File: src/rtl/program_loader.sv
// ---------------------------------------------------------------------------
// program_loader
//
// Boot-time loader in front of the 8-bit Memory write port. A byte stream
// arriving over a valid/ready handshake is written to consecutive Memory
// addresses starting at START_ADDR. The CPU is held in reset (cpu_hold=1)
// and the Memory write port belongs to this block until the image has been
// completely written.
//
// Optional build macro: PROGRAM_LOADER_CHECKSUM_EN
//   When defined, the byte carrying in_last is a modulo-256 checksum of the
//   written bytes rather than data. A match finishes the load normally; a
//   mismatch (or running off the top address) parks the loader in ERROR with
//   the CPU still held. Adds the checksum_err output.
//
// Ports:
//   clk          system clock, rising edge
//   reset        synchronous, active-low reset
//   in_valid     in_data / in_last valid this cycle
//   in_data      byte to load
//   in_last      final byte of the image
//   in_ready     loader accepts a byte this cycle (LOAD only)
//   mem_we       one-cycle Memory write strobe
//   mem_addr     Memory write address
//   mem_wdata    Memory write data
//   cpu_hold     1 = CPU kept in reset, loader owns the memory bus
//   done         load completed successfully (sticky)
//   overflow     image ran past the top address without in_last (sticky)
//   checksum_err checksum mismatch (sticky, checksum build only)
//   byte_count   number of bytes written to Memory
// ---------------------------------------------------------------------------
module program_loader #(
  parameter int unsigned       ADDR_W     = 8,
  parameter int unsigned       DATA_W     = 8,
  parameter logic [ADDR_W-1:0] START_ADDR = '0
) (
  input  logic              clk,
  input  logic              reset,
  input  logic              in_valid,
  input  logic [DATA_W-1:0] in_data,
  input  logic              in_last,
  output logic              in_ready,
  output logic              mem_we,
  output logic [ADDR_W-1:0] mem_addr,
  output logic [DATA_W-1:0] mem_wdata,
  output logic              cpu_hold,
  output logic              done,
  output logic              overflow,
`ifdef PROGRAM_LOADER_CHECKSUM_EN
  output logic              checksum_err,
`endif
  output logic [ADDR_W:0]   byte_count
);

  localparam logic [2:0] ST_INIT  = 3'd0;
  localparam logic [2:0] ST_LOAD  = 3'd1;
  localparam logic [2:0] ST_DRAIN = 3'd2;
  localparam logic [2:0] ST_DONE  = 3'd3;
  localparam logic [2:0] ST_ERROR = 3'd4;

  logic [2:0]        r_state;
  logic [ADDR_W-1:0] r_addr;
  logic              r_in_ready;
  logic              r_mem_we;
  logic [ADDR_W-1:0] r_mem_addr;
  logic [DATA_W-1:0] r_mem_wdata;
  logic              r_cpu_hold;
  logic              r_done;
  logic              r_overflow;
  logic [ADDR_W:0]   r_byte_count;

  logic [2:0]        w_next_state;
  logic              w_xfer;
  logic              w_at_top;
  logic              w_write;
  logic              w_ovf;

`ifdef PROGRAM_LOADER_CHECKSUM_EN
  logic [7:0]        r_sum;
  logic              r_checksum_err;
  logic              w_ck_xfer;
  logic              w_ck_bad;
`endif

  // -------------------------------------------------------------------------
  // Transfer decode and next-state logic
  // -------------------------------------------------------------------------
  always_comb begin
    w_xfer   = (r_state == ST_LOAD) && r_in_ready && in_valid;
    w_at_top = (r_addr == '1);

`ifdef PROGRAM_LOADER_CHECKSUM_EN
    // The in_last byte is the checksum and never reaches Memory.
    w_ck_xfer = w_xfer && in_last;
    w_ck_bad  = w_ck_xfer && (in_data[7:0] != r_sum);
    w_write   = w_xfer && !in_last;
    w_ovf     = w_write && w_at_top;
`else
    w_write   = w_xfer;
    w_ovf     = w_xfer && w_at_top && !in_last;
`endif

    w_next_state = r_state;
    case (r_state)
      ST_INIT: begin
        w_next_state = ST_LOAD;
      end
      ST_LOAD: begin
`ifdef PROGRAM_LOADER_CHECKSUM_EN
        if (w_ck_bad || w_ovf) begin
          w_next_state = ST_ERROR;
        end else if (w_ck_xfer) begin
          w_next_state = ST_DRAIN;
        end
`else
        // Forced end at the top address finishes the load like in_last.
        if (w_xfer && (in_last || w_at_top)) begin
          w_next_state = ST_DRAIN;
        end
`endif
      end
      ST_DRAIN: begin
        w_next_state = ST_DONE;
      end
      ST_DONE, ST_ERROR: begin
        w_next_state = r_state;
      end
      default: begin
        w_next_state = ST_INIT;
      end
    endcase
  end

  // -------------------------------------------------------------------------
  // State, counters and registered outputs
  // -------------------------------------------------------------------------
  always_ff @(posedge clk) begin
    if (!reset) begin
      r_state      <= ST_INIT;
      r_addr       <= START_ADDR;
      r_in_ready   <= 1'b0;
      r_mem_we     <= 1'b0;
      r_mem_addr   <= '0;
      r_mem_wdata  <= '0;
      r_cpu_hold   <= 1'b1;
      r_done       <= 1'b0;
      r_overflow   <= 1'b0;
      r_byte_count <= '0;
    end else begin
      r_state    <= w_next_state;
      // Registered ready: asserted exactly while the next state is LOAD.
      r_in_ready <= (w_next_state == ST_LOAD);
      r_mem_we   <= w_write;

      if (w_write) begin
        r_mem_addr   <= r_addr;
        r_mem_wdata  <= in_data;
        r_byte_count <= r_byte_count + 1'b1;
        // The address counter saturates at the top instead of wrapping.
        if (!w_at_top) begin
          r_addr <= r_addr + 1'b1;
        end
      end

      if (w_ovf) begin
        r_overflow <= 1'b1;
      end

      if (w_next_state == ST_DONE) begin
        r_cpu_hold <= 1'b0;
        r_done     <= 1'b1;
      end
    end
  end

`ifdef PROGRAM_LOADER_CHECKSUM_EN
  always_ff @(posedge clk) begin
    if (!reset) begin
      r_sum          <= '0;
      r_checksum_err <= 1'b0;
    end else begin
      if (w_write) begin
        r_sum <= r_sum + in_data[7:0];
      end
      if (w_ck_bad) begin
        r_checksum_err <= 1'b1;
      end
    end
  end

  assign checksum_err = r_checksum_err;
`endif

  assign in_ready   = r_in_ready;
  assign mem_we     = r_mem_we;
  assign mem_addr   = r_mem_addr;
  assign mem_wdata  = r_mem_wdata;
  assign cpu_hold   = r_cpu_hold;
  assign done       = r_done;
  assign overflow   = r_overflow;
  assign byte_count = r_byte_count;

endmodule

File: config.mk
export PLATFORM = asap7
export DESIGN_NAME = program_loader
export DESIGN_NICKNAME = d
export VERILOG_FILES = /design/src/rtl/program_loader.sv
export SDC_FILE = /design/constraint.sdc
export NUM_CORES = 1
export LEC_CHECK = 0
export ABC_AREA = 1
export BUFFER_PORTS_ARGS = -buffer_cell BUFx4_ASAP7_75t_R
export CAP_MARGIN = 20
export CORE_ASPECT_RATIO = 0.9
export CORE_MARGIN = 3
export CORE_UTILIZATION = 40
export CORNER = BC
export CTS_CLUSTER_SIZE = 30
export DETAILED_ROUTE_END_ITERATION = 10
export PLACE_DENSITY_LB_ADDON = 0.3
export SYNTH_ARGS = -nofsm -noshare
export SYNTH_HDL_FRONTEND = slang
export SYNTH_SLANG_ARGS = --single-unit
File: constraint.sdc
# times in ps, capacitances in fF
create_clock -name clk -period 210 [get_ports clk]
set_input_delay 31.5 -clock clk [delete_from_list [all_inputs] [get_ports clk]]
set_output_delay 31.5 -clock clk [all_outputs]
set_load 5 [all_outputs]
==> results of run 1 <==
## state kept, by name (all words and copies together) (netlist names)
register    cells
cpu_hold        1
overflow        1
byte_count      9
in_ready        1
done            1
r_addr          8
r_state         3
mem_addr        8
mem_wdata       8
mem_we          1
## metrics by stage
stage / total power, mW / utilization / hold slack (ps) / setup WS (ps) / instances
floorplan: 0.372 / - / 35.1 / 38.6 / 199
global placement: 0.396 / 0.509 / 36.0 / 28.3 / 289
finish: 0.536 / 0.519 / 7.25 / 25.9 / 297
detailed placement: 0.396 / 0.509 / 36.3 / 27.7 / 289
CTS: 0.540 / 0.519 / 6.12 / 26.1 / 297
global route: 0.553 / 0.519 / 3.49 / 15.3 / 297
## final cells by class
type	count	area, sq um
fillers	322	29.7
multi-input cells	106	11.5
repair buffers	43	4.36
clock inverters	3	0.262
inverters	45	2.04
well taps	54	1.57
clock buffers	5	0.365
flip-flops and latches	41	12.0
## per-layer routing
layer / wire length [um] / track usage
M7: 0 / 0
M6: 0 / 0
M5: 31 / 0.0135
M4: 56 / 0.0221
M3: 181 / 0.0481
M2: 225 / 0.0718
## cell families after synthesis
group,share of synthesized area
AOI/OAI and AO/OA,0.231
buffers and inverters,0.0979
DFF,0.459
xor gates and xnor gates,0.00616
and+or+nand+nor,0.206
## power breakdown
group          switching (mW)  total [mW]  internal (mW)
clock                   0.109       0.152         0.0429
sequential            0.00440       0.309          0.304
combinational          0.0398      0.0748         0.0349
total                   0.153       0.536          0.382
## cells in the final DEF (no fill, tap or decap), drive strengths merged
master / count
AOI21: 9
XOR2: 1
OA211: 1
AND4: 3
AOI211: 2
OR4: 1
NOR2: 13
AO31: 1
NOR3: 2
INV: 48
OA21: 29
OAI21: 5
AOI221: 1
AND2: 5
NAND2: 18
AND3: 7
NAND3: 2
DFFHQN: 41
BUF: 48
AO21: 6
## path summary, 6_finish.rpt
check | start | end | slack [ps]
worst max register to register | r_state[2] | r_addr[3] | 26
worst min-delay path | in_data[6] | mem_wdata[6] | 7
worst min register to register | mem_addr[1] | mem_addr[1] | 37
worst max-delay path | r_state[2] | r_addr[3] | 26
## Yosys cell counts, types with 3 or more instances
| cell | instances | share of area |
|---|---|---|
| NAND2x1 | 17 | 0.057 |
| INVx1 | 43 | 0.072 |
| BUFx2 | 7 | 0.020 |
| AO21x1 | 6 | 0.020 |
| NOR2x2 | 4 | 0.022 |
| AOI21x1 | 9 | 0.040 |
| OAI21x1 | 5 | 0.022 |
| AND3x1 | 7 | 0.024 |
| NOR2x1 | 9 | 0.030 |
| DFFHQNx1 | 41 | 0.46 |
| AND4x1 | 3 | 0.012 |
| AND2x2 | 5 | 0.017 |
| OA21x2 | 29 | 0.11 |
==> impl_summary.log, run 1 <==
[metrics] layout cell share with drive strength beyond 1: 0.399
[metrics] initial drt markers: 23
[metrics] Die Width: 14.5 um
[metrics] total count of max-transition violations in the final report: 0
[metrics] result of the run: completed
[metrics] post-route clock period utilization: 0.876
[metrics] sum of buffers and inverters on the critical path: 1
[metrics] overall die area: 198 sq um
[metrics] aggregate global routing overflow: 0
[metrics] syn_area_per_cell: 0.131 sq um
[metrics] number of CTS-inserted buffers: 5
[metrics] endpoints failing hold: 0
[metrics] placeable core region: 61.8 sq um
[metrics] number of diodes: 0
[metrics] cell count after synthesis: 199
[metrics] Detailed Place HPWL: 394 um
[metrics] number of cells on the worst hold path: 2
[metrics] wire length per cell after detailed routing: 1.67 um
[metrics] Highest Clock Rate: 5430 MHz
[metrics] Yosys reg bits: 41
[metrics] worst rel slew slack: 0.737
[metrics] cell count along the critical path: 7
[metrics] sequential share of the synthesized area: 0.459
[metrics] final setup violating endpoints: 0
[metrics] Port Buffers: 41
[metrics] total DRC errors in the routed layout: 0
[metrics] TritonCTS clock tree: done
[metrics] Final TNS setup: 0 ps
[metrics] transition at the pin with the smallest max-transition slack: 84.1 ps
[metrics] path class of the lowest-slack min-delay path: primary input to flip-flop
[metrics] clock transition at the registers of the reported paths: 32 ps
[metrics] postcts setup bufs: 0
[metrics] worst clock skew: 4.06 ps
[metrics] Setup crit end kind: flip-flop
[metrics] Primary FF master, synth: DFFHQNx1
[metrics] Via-to-Cell Ratio: 5.42
[metrics] reg2reg path depth: 7
[metrics] vias in the first global route: 1,530
[metrics] insertion delay of the later-clocked pin in the worst-skew pair: 41 ps
[metrics] Net Count, Synth: 211
[metrics] max capacitance violation total: 0
[metrics] netlist area before placement: 26.1 sq um
[metrics] detailed-router iteration count before antenna repair: 4
[metrics] power density normalized to cell area: 16,700 nW/um^2
[metrics] starting density of the core: 0.422
[metrics] # H-tree levels: 2
[metrics] list of cells traversed by the critical path: NAND3x2 -> NOR2x2 -> INVx4 -> NOR2x2 -> NAND2x1 -> NAND2x1 -> AOI21x1
[metrics] total of warnings raised by yosys: 1
[metrics] post-cts hold buffer count: 0
[metrics] critical path arrival: 216 ps
[metrics] leak pwr: 20.2 nW
[metrics] floorplan row count: 27
[metrics] routability cong.: 0.518
[metrics] detailed-route via count: 1,609
[metrics] Worst Path Required: 242 ps
[metrics] Resize count post-CTS: 0
[metrics] largest driver fanout on the critical path: 11
[metrics] fraction of registers with async set or reset after synthesis: 0
[metrics] Net count, final: 254
[metrics] total global routing track utilization: 0.0314
[metrics] root buffer cell: BUFx2
[metrics] overall die height: 13.7 um
[metrics] final non-filler cell area: 32.1 sq um
[metrics] cell type group with the largest total delay on the critical path: simple AND/OR/NAND/NOR gates
[metrics] Critical Path Source Type: flip-flop
[metrics] deepest clock path buffer count: 2
[metrics] Worst path max stage delay: 54 ps
[metrics] global-route wire length before repair: 788 um
[metrics] pin count of the biggest net entering global routing: 32
[metrics] Critical Setup Path Class: flip-flop to flip-flop
[metrics] relative area change from synthesis to final layout: 23.2%
[metrics] Clock Sinks: 41
[metrics] residual antenna-violating net count after detailed routing: 0
[metrics] Slowest cell on crit path: DFFHQNx1
[metrics] IR drop worst, VDD: 3390 uV
[metrics] RSZ-0062 raised after global routing: no
[metrics] number of unique standard cell types used by synthesis: 24
[metrics] overall routed net length: 495 um
[metrics] Min Clock Period, post-route: 184 ps
[metrics] total I/O pin count: 42
[metrics] post-detailed-placement cell area: 31.5 sq um
(Power assumes the default switching activity.)
==> run 2: changes to the inputs <==
- CORE_UTILIZATION: 40 -> 56
- CTS_BUF_LIST: unset -> BUFx2_ASAP7_75t_R BUFx4_ASAP7_75t_R BUFx8_ASAP7_75t_R
==> impl_summary.log, run 2 (synthesis results as in run 1) <==
[metrics] placeable core region: 44.3 sq um
[metrics] deepest clock path buffer count: 2
[metrics] aggregate global routing overflow: 0
[metrics] floorplan row count: 23
[metrics] final setup violating endpoints: 0
[metrics] Critical Setup Path Class: flip-flop to flip-flop
[metrics] overall die height: 12.5 um
[metrics] insertion delay of the later-clocked pin in the worst-skew pair: 40 ps
[metrics] Worst path max stage delay: 56 ps
[metrics] cell type group with the largest total delay on the critical path: simple AND/OR/NAND/NOR gates
[metrics] IR drop worst, VDD: 5890 uV
[metrics] M2 layer wirelength in the final routing: 211 um
[metrics] total I/O pin count: 42
[metrics] clock transition at the registers of the reported paths: 27 ps
[metrics] initial drt markers: 70
[metrics] Detailed Place HPWL: 402 um
[metrics] total count of max-transition violations in the final report: 0
[metrics] root buffer cell: BUFx2
[metrics] detailed-route via count: 1,683
[metrics] max capacitance violation total: 0
[metrics] RSZ-0062 raised after global routing: no
[metrics] detailed-router iteration count before antenna repair: 2
[metrics] leak pwr: 20.4 nW
[metrics] critical path arrival: 213 ps
[metrics] Port Buffers: 41
[metrics] most common cell after layout, fill and taps aside: INVx1
[metrics] number of CTS-inserted buffers: 5
[metrics] Resize count post-CTS: 0
[metrics] result of the run: completed
[metrics] area of all sequential standard cells: 12.0 sq um
[metrics] flip-flop count of the largest register after layout: 9
[metrics] Clock Sinks: 41
[metrics] transition at the pin with the smallest max-transition slack: 84.9 ps
[metrics] list of cells traversed by the critical path: NOR2x2 -> AND2x2 -> NAND2x2 -> NOR2x2 -> NOR2x2 -> NAND2x1 -> NAND2x1 -> AOI21x1
[metrics] endpoints failing hold: 0
[metrics] layout cell share with drive strength beyond 1: 0.399
[metrics] power density normalized to cell area: 17,300 nW/um^2
[metrics] starting density of the core: 0.589
[metrics] routed wire length on M4: 53 um
[metrics] Die Width: 13.2 um
[metrics] worst rel slew slack: 0.735
[metrics] Min Clock Period, post-route: 184 ps
[metrics] Critical Path Source Type: flip-flop
[metrics] overall routed net length: 499 um
[metrics] pin count of the biggest net entering global routing: 32
[metrics] sum of buffers and inverters on the critical path: 0
[metrics] TritonCTS clock tree: done
[metrics] Core Util, Final: 0.723
[metrics] largest driver fanout on the critical path: 5
[metrics] number of diodes: 0
[metrics] # H-tree levels: 2
[metrics] total M3 wirelength after detailed routing: 201 um
[metrics] Slowest cell on crit path: DFFHQNx1
[metrics] path class of the lowest-slack min-delay path: primary input to flip-flop
[metrics] relative area change from synthesis to final layout: 22.9%
[metrics] Net count, final: 254
[metrics] post-cts hold buffer count: 0
[metrics] vias in the first global route: 1,515
[metrics] Final TNS setup: 0 ps
[metrics] Highest Clock Rate: 5440 MHz
[metrics] multi-input combinational cell area: 11.5 sq um
[metrics] residual antenna-violating net count after detailed routing: 0
[metrics] worst clock skew: 3.89 ps
[metrics] Setup crit end kind: flip-flop
[metrics] Worst Path Required: 239 ps
[metrics] routability cong.: 0.507
[metrics] filler cell count in the final layout: 215
[metrics] commonest non-fill, non-tap cells in the layout: 43 x INVx1, 41 x DFFHQNx1, 41 x BUFx4
[metrics] overall die area: 164 sq um
[metrics] wire length per cell after detailed routing: 1.73 um
[metrics] Via-to-Cell Ratio: 5.82
[metrics] total global routing track utilization: 0.0379
[metrics] total DRC errors in the routed layout: 0
[metrics] most used cell along the critical path: NOR2x2
[metrics] postcts setup bufs: 0
[metrics] post-route clock period utilization: 0.876
[metrics] global-route wire length before repair: 790 um
## run 2: changes by cell type in the layout (fill, tap and decap cells not counted), sizes merged
| cell | before | now |
|---|---|---|
| BUF | 48 | 50 |
| INV | 48 | 46 |
## run 2: cell type report
type / instances / area share
multi-input cells: 106 / 0.361
well taps: 46 / 0.0419
flip-flops and latches: 41 / 0.373
repair buffers: 43 / 0.136
inverters: 45 / 0.0638
clock buffers: 7 / 0.0223
clock inverters: 1 / 0.00182
## run 2: power breakdown
group | switching (mW) | leakage, nW | internal (mW)
combinational | 0.0400 | 13.1 | 0.0350
clock | 0.0944 | 0.554 | 0.0766
sequential | 0.00462 | 6.68 | 0.304
## run 2: worst paths after layout
kind	from	endpoint	slack (ps)	depth (start not counted)
setup / recovery	r_addr[0]	r_addr[1]	26	8
hold / removal	in_data[6]	mem_wdata[6]	9	2
setup reg to reg	r_addr[0]	r_addr[1]	26	8
hold reg to reg	r_addr[2]	r_addr[2]	37	1
## run 2: per-stage QoR
step | worst slack [ps] | instance area, sq um | hold slack (ps) | power (mW) | instances
after floorplan | 38.6 | 26.1 | 35.1 | 0.372 | 199
after CTS | 27.5 | 32.0 | 8.41 | 0.559 | 289
after detailed placement | 27.3 | 31.2 | 36.3 | 0.396 | 281
final | 26.0 | 32.0 | 9.11 | 0.555 | 289
after global placement | 27.8 | 31.2 | 36.2 | 0.396 | 281
after global routing | 17.0 | 32.0 | 6.02 | 0.569 | 289
## run 2: routing by layer
metal  track usage  part of all wire
M7               0                 0
M6               0                 0
M3          0.0634              0.40
M2          0.0825              0.42
M4          0.0234              0.11
M5          0.0175             0.064
==> run 3: changes to the inputs <==
- CELL_PAD_IN_SITES_DETAIL_PLACEMENT: unset -> 0
- CELL_PAD_IN_SITES_GLOBAL_PLACEMENT: unset -> 1
- CORE_UTILIZATION: 56 -> 40
- clock period: 210 -> 150 ps (I/O delays scaled with it)
==> impl_summary.log, run 3 (synthesis results as in run 1) <==
[metrics] result of the run: finished with violations
[metrics] violations in the final reports: negative setup slack
[metrics] critical path arrival: 193 ps
[metrics] # H-tree levels: 2
[metrics] aggregate global routing overflow: 0
[metrics] root buffer cell: BUFx2
[metrics] Worst path max stage delay: 51 ps
[metrics] Net count, final: 296
[metrics] starting density of the core: 0.422
[metrics] placeable core region: 61.8 sq um
[metrics] clock transition at the registers of the reported paths: 27 ps
[metrics] power density normalized to cell area: 21,200 nW/um^2
[metrics] detailed-router iteration count before antenna repair: 4
[metrics] Detailed Place HPWL: 422 um
[metrics] total DRC errors in the routed layout: 0
[metrics] Critical Setup Path Class: flip-flop to flip-flop
[metrics] worst rel slew slack: 0.824
[metrics] reg2reg path depth: 7
[metrics] Setup crit end kind: flip-flop
[metrics] relative area change from synthesis to final layout: 41.0%
[metrics] Port Buffers: 41
[metrics] Slowest cell on crit path: DFFHQNx2
[metrics] RR Endpoint: r_addr[1]
[metrics] Die Width: 14.5 um
[metrics] residual antenna-violating net count after detailed routing: 0
[metrics] end point of the worst hold path: in_ready
[metrics] overall die height: 13.7 um
[metrics] transition at the pin with the smallest max-transition slack: 56.2 ps
[metrics] filler cell count in the final layout: 321
[metrics] flip-flop count of the largest register after layout: 9
[metrics] Highest Clock Rate: 6160 MHz
[metrics] overall routed net length: 530 um
[metrics] number of diodes: 0
[metrics] vias in the first global route: 1,660
[metrics] RSZ-0062 raised after global routing: yes
[metrics] insertion delay of the later-clocked pin in the worst-skew pair: 39 ps
[metrics] number of CTS-inserted buffers: 5
[metrics] deepest clock path buffer count: 2
[metrics] floorplan row count: 27
[metrics] path class of the lowest-slack min-delay path: primary input to flip-flop
[metrics] overall die area: 198 sq um
[metrics] post-detailed-placement cell area: 34.6 sq um
[metrics] wire length per cell after detailed routing: 1.56 um
[metrics] Via-to-Cell Ratio: 5.25
[metrics] leak pwr: 26.6 nW
[metrics] layout cell share with drive strength beyond 1: 0.523
[metrics] Critical Path Source Type: flip-flop
[metrics] endpoints failing hold: 0
[metrics] global-route wire length before repair: 831 um
[metrics] initial drt markers: 33
[metrics] Clock Sinks: 41
[metrics] detailed-route via count: 1,780
[metrics] IR drop worst, VDD: 4450 uV
[metrics] Reg2Reg Setup Slack: -12 ps
[metrics] most common cell after layout, fill and taps aside: INVx1
[metrics] Core Util, Final: 0.594
[metrics] Min Clock Period, post-route: 162 ps
[metrics] routability cong.: 0.503
[metrics] Worst Path Required: 181 ps
[metrics] largest driver fanout on the critical path: 6
[metrics] max capacitance violation total: 0
[metrics] total global routing track utilization: 0.0332
[metrics] number of cells on the worst hold path: 3
[metrics] commonest non-fill, non-tap cells in the layout: 39 x INVx1, 38 x DFFHQNx1, 37 x BUFx4
[metrics] list of cells traversed by the critical path: NAND3x2 -> NOR2x2 -> INVx4 -> NOR2x2 -> NAND2x1 -> NAND2x1 -> AOI21x1
[metrics] final non-filler cell area: 36.7 sq um
[metrics] Setup WS post-layout: -12.2 ps
[metrics] RR Startpoint: r_state[2]
[metrics] worst clock skew: 3.56 ps
[metrics] post-route clock period utilization: 1.08
[metrics] startpoint of the worst hold path: in_last
[metrics] final setup violating endpoints: 30
[metrics] total I/O pin count: 42
[metrics] pin count of the biggest net entering global routing: 24
[metrics] TritonCTS clock tree: done
[metrics] total count of max-transition violations in the final report: 0
## run 3: repair_timing
item / in CTS / in global routing
pin swaps: 4 / 4
gates resized for setup: 7 / 8
setup endpoints to repair: 38 / 43
setup buffers: 1 / 4
hold endpoints to repair: 3 / 5
hold buffers: 3 / 5
## run 3: worst max path at each step
stage                           from       endpoint  slack (ps)  depth (start not counted)
after floorplan             in_ready      r_addr[2]         -19                          8
after global placement     r_addr[0]       in_ready          -9                          7
after detailed placement  r_state[2]  byte_count[7]         -11                          7
after CTS                   in_ready      r_addr[5]          -9                          7
after global routing      r_state[2]      r_addr[1]         -20                          7
final                     r_state[2]      r_addr[1]         -12                          7
## run 3: layer usage
| metal | routed length [um] | GRT usage |
|---|---|---|
| M4 | 43 | 0.0185 |
| M7 | 0 | 0 |
| M2 | 238 | 0.0751 |
| M5 | 26 | 0.0126 |
| M6 | 0 | 0 |
| M3 | 221 | 0.0562 |
## run 3: cell type report
cell class                      instances  area (sq um)  share of cell area
Inverter                               45          2.10              0.0572
Tap cell                               54          1.57              0.0429
Sequential cell                        41          12.0               0.327
Timing Repair Buffer                   85          8.59               0.234
Multi-Input combinational cell        106          11.8               0.321
Clock buffer                            8         0.685              0.0187
## run 3: report_power, final
group	switching (mW)	total (mW)	leakage [nW]	internal [mW]
clock	0.130	0.222	0.457	0.0919
sequential	0.00516	0.431	6.81	0.426
combinational	0.0617	0.125	19.3	0.0635
## run 3: critical path, delay by kind of cell, from the launching register on
kind / cells / cell delay [ps]
AO/OA/AOI/OAI: 1 / 9
buffers and inverters: 1 / 12
flip-flops: 1 / 51
AND/OR/NAND/NOR: 5 / 76
## run 3: metrics by stage
step	TNS (ps)	hold slack [ps]	cells	power (mW)	setup WS, ps
after detailed placement	-194	37.2	318	0.566	-11.4
after global placement	-145	36.7	318	0.566	-9.47
final	-204	4.86	339	0.778	-12.2
after global routing	-443	3.44	339	0.799	-20.3
after CTS	-168	0.297	330	0.778	-9.03
after floorplan	-347	28.1	199	0.520	-19.2
